### config.mk
export PLATFORM = ihp-sg13g2
export DESIGN_NAME = runway_access_arbiter
export DESIGN_NICKNAME = d
export VERILOG_FILES = /design/src/rtl/runway_access_arbiter.sv
export SDC_FILE = /design/constraint.sdc
export NUM_CORES = 1
export LEC_CHECK = 0
export BUFFER_PORTS_ARGS = -buffer_cell sg13g2_buf_2
export CAP_MARGIN = 30
export CORE_MARGIN = 25
export CORE_UTILIZATION = 51
export DETAILED_ROUTE_END_ITERATION = 6
export PLACE_DENSITY = 0.8
export SLEW_MARGIN = 20
export SYNTH_ARGS = -nofsm -noshare
export SYNTH_HDL_FRONTEND = slang
export SYNTH_SLANG_ARGS = --single-unit
export TNS_END_PERCENT = 20
### constraint.sdc
create_clock -name CLK -period 1.25 [get_ports CLK]
set_clock_uncertainty 0.2 [all_clocks]
set_input_delay 0.375 -clock CLK [delete_from_list [all_inputs] [get_ports CLK]]
set_output_delay 0.375 -clock CLK [all_outputs]
set_load 0.01 [all_outputs]
### src/rtl/runway_access_arbiter.sv
// Runway access arbiter: queues landing/takeoff requests and grants the single runway
// one aircraft at a time, blocking takeoffs in severe weather and locking down in emergencies.
//
// state    | meaning
// ---------+------------------------------------------------------------
// IDLE     | runway free, choose next grant (landings before takeoffs)
// GRANT    | one-cycle grant pulse, runway becomes occupied
// OCCUPIED | runway held until the hold counter reaches zero
// LOCKDOWN | weather emergency: landings only, takeoff slot held empty
module runway_access_arbiter #(
    parameter int QUEUE_DEPTH   = 4,
    parameter int OCCUPY_CYCLES = 8,
    parameter int ID_W          = 4
) (
    input  logic                                 CLK,
    input  logic                                 RST,
    input  logic                                 req_valid,
    input  logic                                 req_type,
    input  logic [ID_W-1:0]                      req_id,
    input  logic                                 severe_weather,
    input  logic                                 emergency_landing_alert,
    input  logic [1:0]                           weather_state,
    output logic                                 req_ack,
    output logic                                 req_nack,
    output logic                                 grant_valid,
    output logic                                 grant_type,
    output logic [ID_W-1:0]                      grant_id,
    output logic                                 runway_busy,
    output logic [$clog2(QUEUE_DEPTH+1)-1:0]     landing_count,
    output logic [1:0]                           arb_state
);

    localparam int PW = $clog2(QUEUE_DEPTH);
    localparam int CW = $clog2(QUEUE_DEPTH + 1);
    localparam int HW = $clog2(OCCUPY_CYCLES);
    localparam logic [HW-1:0] HOLD_LOAD = HW'(OCCUPY_CYCLES - 2);

    typedef enum logic [1:0] {
        IDLE     = 2'b00,
        GRANT    = 2'b01,
        OCCUPIED = 2'b10,
        LOCKDOWN = 2'b11
    } state_t;

    state_t          state, state_nxt;
    logic [HW-1:0]   hold_cnt, hold_nxt;
    logic [ID_W-1:0] fifo_mem [QUEUE_DEPTH];
    logic [PW-1:0]   wr_ptr, rd_ptr;
    logic            slot_valid;
    logic [ID_W-1:0] slot_id;

    logic            emergency, fifo_full, fifo_empty;
    logic            push, pop, take_accept;
    logic            slot_take, slot_clear, grant_load;
    logic            grant_type_nxt;
    logic [ID_W-1:0] grant_id_nxt;

    assign emergency  = emergency_landing_alert | (weather_state == 2'b11);
    assign fifo_full  = (landing_count == CW'(QUEUE_DEPTH));
    assign fifo_empty = (landing_count == '0);

    // Fullness uses the registered count, so a push into a full queue is refused even on a pop cycle.
    assign push        = req_valid & ~req_type & ~fifo_full;
    assign take_accept = req_valid & req_type & ~slot_valid & ~severe_weather
                         & ~emergency & (state != LOCKDOWN);

    assign grant_valid = (state == GRANT);
    assign runway_busy = (state == GRANT) | (state == OCCUPIED);
    assign arb_state   = state;

    always_comb begin
        state_nxt      = state;
        hold_nxt       = hold_cnt;
        pop            = 1'b0;
        slot_take      = 1'b0;
        slot_clear     = 1'b0;
        grant_load     = 1'b0;
        grant_type_nxt = 1'b0;
        grant_id_nxt   = fifo_mem[rd_ptr];
        case (state)
            IDLE: begin
                if (emergency) begin
                    slot_clear = 1'b1;
                    state_nxt  = LOCKDOWN;
                end else if (!fifo_empty) begin
                    pop        = 1'b1;
                    grant_load = 1'b1;
                    state_nxt  = GRANT;
                end else if (slot_valid && !severe_weather) begin
                    slot_take      = 1'b1;
                    grant_load     = 1'b1;
                    grant_type_nxt = 1'b1;
                    grant_id_nxt   = slot_id;
                    state_nxt      = GRANT;
                end
            end
            GRANT: begin
                hold_nxt  = HOLD_LOAD;
                state_nxt = OCCUPIED;
            end
            OCCUPIED: begin
                if (hold_cnt == '0) begin
                    state_nxt = IDLE;
                end else begin
                    hold_nxt = hold_cnt - HW'(1);
                end
            end
            LOCKDOWN: begin
                // After a lockdown grant the FSM passes through IDLE, which re-checks the emergency.
                if (!fifo_empty) begin
                    pop        = 1'b1;
                    grant_load = 1'b1;
                    state_nxt  = GRANT;
                end else if (!emergency) begin
                    state_nxt = IDLE;
                end
            end
            default: state_nxt = IDLE;
        endcase
    end

    always_ff @(posedge CLK) begin
        if (push) begin
            fifo_mem[wr_ptr] <= req_id;
        end
    end

    always_ff @(posedge CLK or posedge RST) begin
        if (RST) begin
            state         <= IDLE;
            hold_cnt      <= '0;
            wr_ptr        <= '0;
            rd_ptr        <= '0;
            landing_count <= '0;
            slot_valid    <= 1'b0;
            slot_id       <= '0;
            req_ack       <= 1'b0;
            req_nack      <= 1'b0;
            grant_type    <= 1'b0;
            grant_id      <= '0;
        end else begin
            state    <= state_nxt;
            hold_cnt <= hold_nxt;
            req_ack  <= push | take_accept;
            req_nack <= req_valid & ~(push | take_accept);

            if (push) begin
                wr_ptr <= wr_ptr + PW'(1);
            end
            if (pop) begin
                rd_ptr <= rd_ptr + PW'(1);
            end
            case ({push, pop})
                2'b10:   landing_count <= landing_count + CW'(1);
                2'b01:   landing_count <= landing_count - CW'(1);
                default: landing_count <= landing_count;
            endcase

            if (slot_take || slot_clear) begin
                slot_valid <= 1'b0;
            end else if (take_accept) begin
                slot_valid <= 1'b1;
                slot_id    <= req_id;
            end

            if (grant_load) begin
                grant_type <= grant_type_nxt;
                grant_id   <= grant_id_nxt;
            end
        end
    end

endmodule

==> results of run 1 <==
kinds of logic (layout without fill, tap and decap cells):
logic type / Yosys count / count (layout)
compound gates: 23 / 23
simple gates: 37 / 37
buf+inv: 17 / 78
flops: 40 / 40
xor+xnor: 9 / 9
mux: 24 / 24
other cells: 1 / 16
worst max-delay path, stage by stage (launching register included):
cell and delay, ns:
dfrbpq_2 0.22, buf_8 0.08, nor2b_2 0.09, buf_2 0.09
path summary, 6_finish.rpt:
check | endpoint | depth (start not counted) | startpoint
min in group asynchronous | grant_id[0] | 2 | RST
hold / removal | grant_id[2] | 2 | grant_id[2]
setup / recovery | grant_valid | 3 | arb_state[0]
setup reg to reg | grant_id[2] | 8 | arb_state[1]
hold reg to reg | grant_id[2] | 2 | grant_id[2]
max in group asynchronous | landing_count[2] | 4 | RST
synth_stat cells, types with 3 or more instances:
| cell | instances |
|---|---|
| or2_1 | 4 |
| inv_1 | 10 |
| mux2_1 | 20 |
| a22oi_1 | 8 |
| buf_1 | 3 |
| nor2_1 | 5 |
| mux4_1 | 4 |
| buf_8 | 3 |
| dfrbpq_1 | 40 |
| o21ai_1 | 9 |
| nand3_1 | 3 |
| xnor2_1 | 7 |
| nand2_1 | 8 |
final cells by class:
| type | count | share of cell area, % |
|---|---|---|
| repair buffers | 59 | 15.2 |
| clock buffers | 9 | 3.13 |
| multi-input cells | 93 | 30.5 |
| inverters | 10 | 1.30 |
| tie cells | 16 | 2.78 |
| flip-flops and latches | 40 | 47.1 |
routing by layer:
layer | global-route usage, % | up-vias | wire [um]
Metal4 | 0.159 | 0 | 135
Metal1 | - | 705 | -
Metal2 | 12.8 | 635 | 3220
Metal5 | 0 | - | 0
Metal3 | 6.90 | 25 | 2390
power breakdown:
group          switching, mW  internal, mW
Combinational          0.623         0.963
Sequential             0.324          2.58
Clock                  0.274         0.264
Total                   1.22          3.81
state kept, by name, indices dropped and copies added (netlist names), 2 cells and up:
register,count
arb_state,2
fifo_mem,16
landing_count,3
wr_ptr,2
hold_cnt,3
slot_id,4
rd_ptr,2
grant_id,4
what timing repair did:
action / 4_1_cts / 5_1_grt
hold endpoints to repair: 0 / 0
resized for setup: 11 / 10
endpoints found under the setup margin: 9 / 26
pin swaps: 2 / 7
setup buffers: 2 / 6
through the flow:
step / utilization, % / total power, mW / std cells
finish: 65.3 / 5.03 / 227
global route: 65.3 / 5.30 / 227
CTS: 64.0 / 4.94 / 221
detailed placement: 60.8 / 4.28 / 210
global placement: 60.8 / 4.21 / 210
floorplan: - / 3.82 / 166
==> impl_metrics.ini, run 1 <==
[synth]
yosysTopAreaCellShare_pct = 57.9
synth.area.top_cells = dfrbpq_1 58%, mux2_1 11%, mux4_1 4.5%
synth_xor_area_share_pct = 3.86
synth_top_area_cell = dfrbpq_1
synth_seq_area_share_pct = 57.9
ys_ff_latch = 40
yosysUniqueCellTypes = 35
synth_ff_type = dfrbpq_1
synth-simple-area-share_pct = 10.7
synth_area_per_cell_sq_um = 22.4
synth_comb_area_leader = multiplexers
muxShareOfSynthArea_pct = 15.2
yosys_warnings = 1
syn_inst = 151
synth_compound_area_share_pct = 7.34
syn_area_sq_um = 3380

[place]
gp_congestion = 0.516
post-place-ws_ns = -0.256
dp_hpwl_um = 4230
io_buffers = 25
placed_cell_area_sq_um = 3890

[detailed_routing]
drt-pass1-iter-count = 4
detail_route.wl_per_cell_um = 25.3
drt-initial-drc-count = 50
wl_um = 5740
ant_nets = 0
vias_per_cell = 6.01
num_vias = 1365
drc_errors = 0

[timing]
finalSetupViolCount = 5
drv_fanout = 0
fin_tns_setup_ns = -0.0783
maxSlewHeadroom_pct = 88.7
tightest_slew_ns = 0.284
fin_crit_ns = 1.27
slew_viol_final = 0
clock.fmax_mhz = 785
fin_hold_ws_ns = 0.0962
rsz0062_at_grt = yes
hold_viol = 0
setup_ws_ns = -0.0240
post-route-period-util_pct = 102

[cells_and_area]
syn_to_final_growth_pct = 23.5
design_area_sq_um = 4180
regArea_sq_um = 1970
drive_gt1_share_pct = 30.0
multi_input_area_sq_um = 1280
antennaDiodeCount = 0
final_cell_mix = 35 x dfrbpq_1, 30 x buf_2, 20 x mux2_1
final_common_cell = dfrbpq_1
fillers = 289
nNetsFinal = 241

[clock_network]
insertion_delay_ns = 0.22
ctsHoldBuffers = 0
cts_tree = done
cts.sinks = 40
clk_pin_slew_ns = 0.04
cts_made_buffers = 9
root_buffer = buf_4
clockBufferDepth = 2
htree_num_levels = 3

[floorplanning]
num_rows = 21
io_pins = 26
die_height_um = 131
tapcell.inserted = 0
start_util_pct = 52.9
die_x_um = 131
design.core.area_sq_um = 6400
fp.dieArea_sq_um = 17300

[critical_path]
startpoint_type = register
critical_path_class = register to primary output
crit_arrival_ns = 0.70
crit_required_ns = 0.68
cp_max_fo = 4
endpoint_kind = primary output
r2r_slack_ns = -0.01

[power]
ir_drop_uv = 11200
leakagePower_nw = 171
cellPowerDensity_nw_per_um2 = 1200

[global_routing]
grt_max_degree = 9
grt_pass1_vias = 1415
overflow = 0
grt_usage_pct = 4.78
antenna_found_initial = 0
grt_first_pass_wirelength_um = 9070

[outcome]
violations = negative setup slack
status = finished, violations left

[run]
cap_violations = 0

[worst_hold_path]
hold_class = register to register
(Power assumes the default switching activity.)
==> run 2: changes to the inputs <==
CORE_UTILIZATION = 32   (was 51)
PLACE_DENSITY = 0.55   (was 0.8)
==> run 2 against run 1 <==
  * The run still ends with negative setup slack unresolved
  * Combinational power fell by 8%
  * Non-clock buffer count fell by 4
  * Cell area fell by 1.8%
  * Final cell count fell by 1.8%
  * Sequential power fell by 1%
  * Total power fell by 3.1%
  * Register-to-register slack barely moved
  * Hold slack improved by 0.0020 ns
  * Fmax rose by 0.59%
  * Critical endpoint unchanged
  * Largest cell class unchanged
  * Highest routed layer unchanged
==> impl_metrics.ini, run 2 (same netlist as run 1, synthesis figures left out) <==
[outcome]
violations = negative setup slack
status = finished, violations left

[floorplanning]
start_util_pct = 33.7
tapcell.inserted = 0
design.core.area_sq_um = 10000
fp.dieArea_sq_um = 23400
die_x_um = 153
num_rows = 26
io_pins = 26
die_height_um = 153

[global_routing]
overflow = 0
grt_pass1_vias = 1323
top_usage_layer = Metal2
grt_first_pass_wirelength_um = 8660
grt_usage_pct = 3.47
grt_use_metal2_pct = 8.84
grt_util_metal3_pct = 5.41
grt_max_degree = 9
antenna_found_initial = 0
grt_use_metal4_pct = 0

[timing]
finalSetupViolCount = 2
clock.fmax_mhz = 790
hold_viol = 0
rsz0062_at_grt = yes
setup_ws_ns = -0.0166
tightest_slew_ns = 0.237
fin_tns_setup_ns = -0.0181
post-route-period-util_pct = 101
slew_viol_final = 0
fin_crit_ns = 1.27
maxSlewHeadroom_pct = 90.5
drv_fanout = 0

[clock_network]
root_buffer = buf_4
cts_tree = done
cts.sinks = 40
clockBufferDepth = 2
clk_pin_slew_ns = 0.04
cts_made_buffers = 9
htree_num_levels = 3
insertion_delay_ns = 0.23

[cells_and_area]
final_cell_mix = 36 x dfrbpq_1, 31 x buf_2, 20 x mux2_1
reg.largest.list = fifo_mem (16), grant_id (4), slot_id (4)
fillers = 605
nNetsFinal = 237
largest_register = fifo_mem
syn_to_final_growth_pct = 21.3
final_common_cell = dfrbpq_1
final_cells = 223
antennaDiodeCount = 0
largest_register_ffs = 16
design_area_sq_um = 4100
drive_gt1_share_pct = 27.8

[power]
total_power_mw = 4.88
ir_drop_uv = 9140
cellPowerDensity_nw_per_um2 = 1190
leakagePower_nw = 397

[critical_path]
critical_path_class = register to primary output
reg2reg_from = arb_state[0]
rr_endpoint = slot_id[3]
cp_max_fo = 4
crit_required_ns = 0.68
r2r_slack_ns = 0
startpoint_type = register
worst-r2r-cell-count = 7
crit_path_start = arb_state[0]
crit_arrival_ns = 0.69
endpoint_kind = primary output
crit_end = grant_valid

[detailed_routing]
num_vias = 1203
drc_errors = 0
vias_per_cell = 5.39
drt-initial-drc-count = 47
wl_um = 5480
detail_route.wl_per_cell_um = 24.6
ant_nets = 0
drt-pass1-iter-count = 4

[place]
dp_cells = 211
post-place-ws_ns = -0.234
gp_congestion = 0.500
io_buffers = 25
placed_cell_area_sq_um = 3910
dp_hpwl_um = 4260

[worst_hold_path]
min_from = grant_id[0]
hold_class = register to register

[run]
cap_violations = 0
run 2: changes by cell type in the layout (fill, tap and decap cells not counted), sizes merged:
cell  change
buf       -4
run 2: cell type report:
type	instances	area [sq um]	share of cell area, %
Timing Repair Buffer	55	575	14.0
Clock buffer	9	131	3.18
Inverter	10	54.4	1.33
Tie cell	16	116	2.83
Sequential cell	40	1970	47.9
Multi-Input combinational cell	93	1260	30.7
run 2: metal layers:
layer	routed length, um	vias to the layer above
Metal4	21	0
Metal5	0	-
Metal3	2420	6
Metal1	-	697
Metal2	3040	500
run 2: per-stage QoR:
stage          utilization (%)  hold slack (ns)
3_3_place_gp              38.9           0.0907
4_1_cts                   40.5            0.103
3_5_place_dp              38.9           0.0905
5_1_grt                   40.8            0.116
2_1_floorplan                -           0.0902
6_report                  40.8           0.0982
run 2: worst min-delay path by stage:
stage             endpoint  slack, ns  cells past startpoint
2_1_floorplan  hold_cnt[1]       0.09                      2
3_3_place_gp   grant_id[3]       0.09                      2
3_5_place_dp   grant_id[0]       0.09                      2
4_1_cts         grant_type       0.10                      2
5_1_grt        grant_id[0]       0.12                      2
6_report       grant_id[0]        0.1                      2
run 2: power breakdown:
group	switching, mW	internal [mW]
Sequential	0.292	2.58
Clock	0.276	0.264
Combinational	0.584	0.879
Total	1.15	3.72
run 2: repair_timing:
item	CTS	global route
hold buffers	0	0
pin swaps	1	2
endpoints found under the hold margin	0	0
setup buffers	2	1
resized for setup	5	8
endpoints found under the setup margin	4	29
run 2: critical path: stages, from the launching register on:
cell and delay, ns:
dfrbpq_2 0.21, buf_8 0.08, nor2b_2 0.09, buf_2 0.09
==> run 3: changes to the inputs <==
CORE_MARGIN = default   (was 25)
CTS_CLUSTER_DIAMETER = 50   (was default)
==> run 3 against run 2 <==
  * The run still ends with negative setup slack unresolved
  * Via count increased by 2.9%
  * Register-to-register slack about the same
  * Wire length down 5.9%
  * Die area down 19%
  * Sequential cell count is the same
  * Global-route usage up 0.56 points
  * Sequential power barely moved
  * Sequential share of layout area rose by 0.34 points
  * Worst setup slack better by 0.0082 ns
  * Critical path type unchanged
  * Highest routed layer unchanged
==> impl_metrics.ini, run 3 (same netlist as run 1, synthesis figures left out) <==
[cells_and_area]
drive_gt1_share_pct = 27.1
regArea_sq_um = 1970
final_common_cell = dfrbpq_1
antennaDiodeCount = 0
fillers = 639
largest_register_ffs = 16
nNetsFinal = 239
syn_to_final_growth_pct = 20.3
multi_input_area_sq_um = 1260
largest_register = fifo_mem
final_cell_mix = 37 x dfrbpq_1, 35 x buf_2, 20 x mux2_1
reg.largest.list = fifo_mem (16), grant_id (4), slot_id (4)

[clock_network]
cts_tree = done
root_buffer = buf_4
insertion_delay_ns = 0.22
cts.sinks = 40
clk_pin_slew_ns = 0.04
clockBufferDepth = 2
htree_num_levels = 3
ctsHoldBuffers = 0
cts_made_buffers = 9

[critical_path]
critical_path_class = register to primary output
crit_required_ns = 0.68
endpoint_kind = primary output
crit_arrival_ns = 0.68
cp_max_fo = 3
startpoint_type = register

[timing]
hold_viol = 0
tightest_slew_ns = 0.219
rsz0062_at_grt = yes
setup_ws_ns = -0.00839
drv_fanout = 0
maxSlewHeadroom_pct = 91.3
finalSetupViolCount = 5
post-route-period-util_pct = 101
slew_viol_final = 0
fin_crit_ns = 1.26
fin_tns_setup_ns = -0.0190
clock.fmax_mhz = 795

[detailed_routing]
vias_per_cell = 5.50
drt-initial-drc-count = 41
wl_metal4_um = 6
wl_metal3_um = 2430
detail_route.wl_per_cell_um = 22.9
drc_errors = 0
ant_nets = 0
num_vias = 1238
drt-pass1-iter-count = 3
highest_layer = Metal4
wl_um = 5160
wl_metal2_um = 2720

[global_routing]
grt_pass1_vias = 1381
grt_first_pass_wirelength_um = 8320
grt_usage_pct = 4.02
grt_max_degree = 9
antenna_found_initial = 0
overflow = 0

[power]
total_power_mw = 4.87
leakagePower_nw = 391
cellPowerDensity_nw_per_um2 = 1190
ir_drop_uv = 10500

[floorplanning]
fp.dieArea_sq_um = 19000
tapcell.inserted = 0
design.core.area_sq_um = 10000
io_pins = 26
num_rows = 26
die_x_um = 138
die_height_um = 138
start_util_pct = 33.7

[place]
dp_hpwl_um = 3960
gp_congestion = 0.463
io_buffers = 25

[outcome]
violations = negative setup slack
status = finished, violations left

[worst_hold_path]
hold_class = register to register

[run]
cap_violations = 0
-- run 3: changes by cell type in the layout (fill, tap and decap cells not counted) --
cell      delta
buf_8        -3
nor2b_1      +1
buf_1        +1
buf_2        +4
nor2b_2      -1
dfrbpq_2     -1
dfrbpq_1     +1
-- run 3: metrics by stage --
step | hold WS [ns] | utilization [%] | cells | instance area (sq um) | worst slack [ns]
after floorplan | 0.0902 | - | 166 | 3490 | -0.128
after detailed placement | 0.0881 | 38.5 | 211 | 3870 | -0.256
final | 0.0926 | 40.5 | 225 | 4070 | -0.00839
after CTS | 0.101 | 40.3 | 223 | 4050 | -0.0198
after global routing | 0.110 | 40.5 | 225 | 4070 | -0.0813
after global placement | 0.0925 | 38.5 | 211 | 3870 | -0.220
-- run 3: final cells by class --
| type | instances | area share, % |
|---|---|---|
| inverters | 10 | 1.34 |
| clock buffers | 9 | 3.21 |
| repair buffers | 57 | 13.5 |
| flip-flops and latches | 40 | 48.3 |
| multi-input cells | 93 | 30.9 |
| tie cells | 16 | 2.85 |
-- run 3: worst paths after layout --
check,from,to,slack (ns),cells past startpoint
setup / recovery,arb_state[0],grant_valid,-0.008,3
hold / removal,grant_id[2],grant_id[2],0.09,2
setup reg to reg,arb_state[0],grant_id[3],0.01,8
hold reg to reg,grant_id[2],grant_id[2],0.09,2
max in group asynchronous,RST,landing_count[0],0.38,3
min in group asynchronous,RST,slot_id[0],0.25,2
-- run 3: per-layer routing --
metal / GRT usage (%) / up-vias
Metal5: 0 / -
Metal4: 0 / 0
Metal3: 6.85 / 4
Metal2: 9.56 / 533
Metal1: - / 701
-- run 3: where the power goes --
| group | switching [mW] | internal [mW] |
|---|---|---|
| Sequential | 0.286 | 2.58 |
| Combinational | 0.578 | 0.884 |
| Clock | 0.275 | 0.264 |
-- run 3: worst max-delay path, stage by stage (launching register included) --
cell      delay, ns
dfrbpq_2       0.21
buf_8          0.07
nor2b_1        0.09
buf_2          0.09
-- run 3: timing repair --
action	4_1_cts	5_1_grt
endpoints found under the setup margin	9	21
setup buffers	3	2
gates resized for setup	7	5
pin swaps	1	4
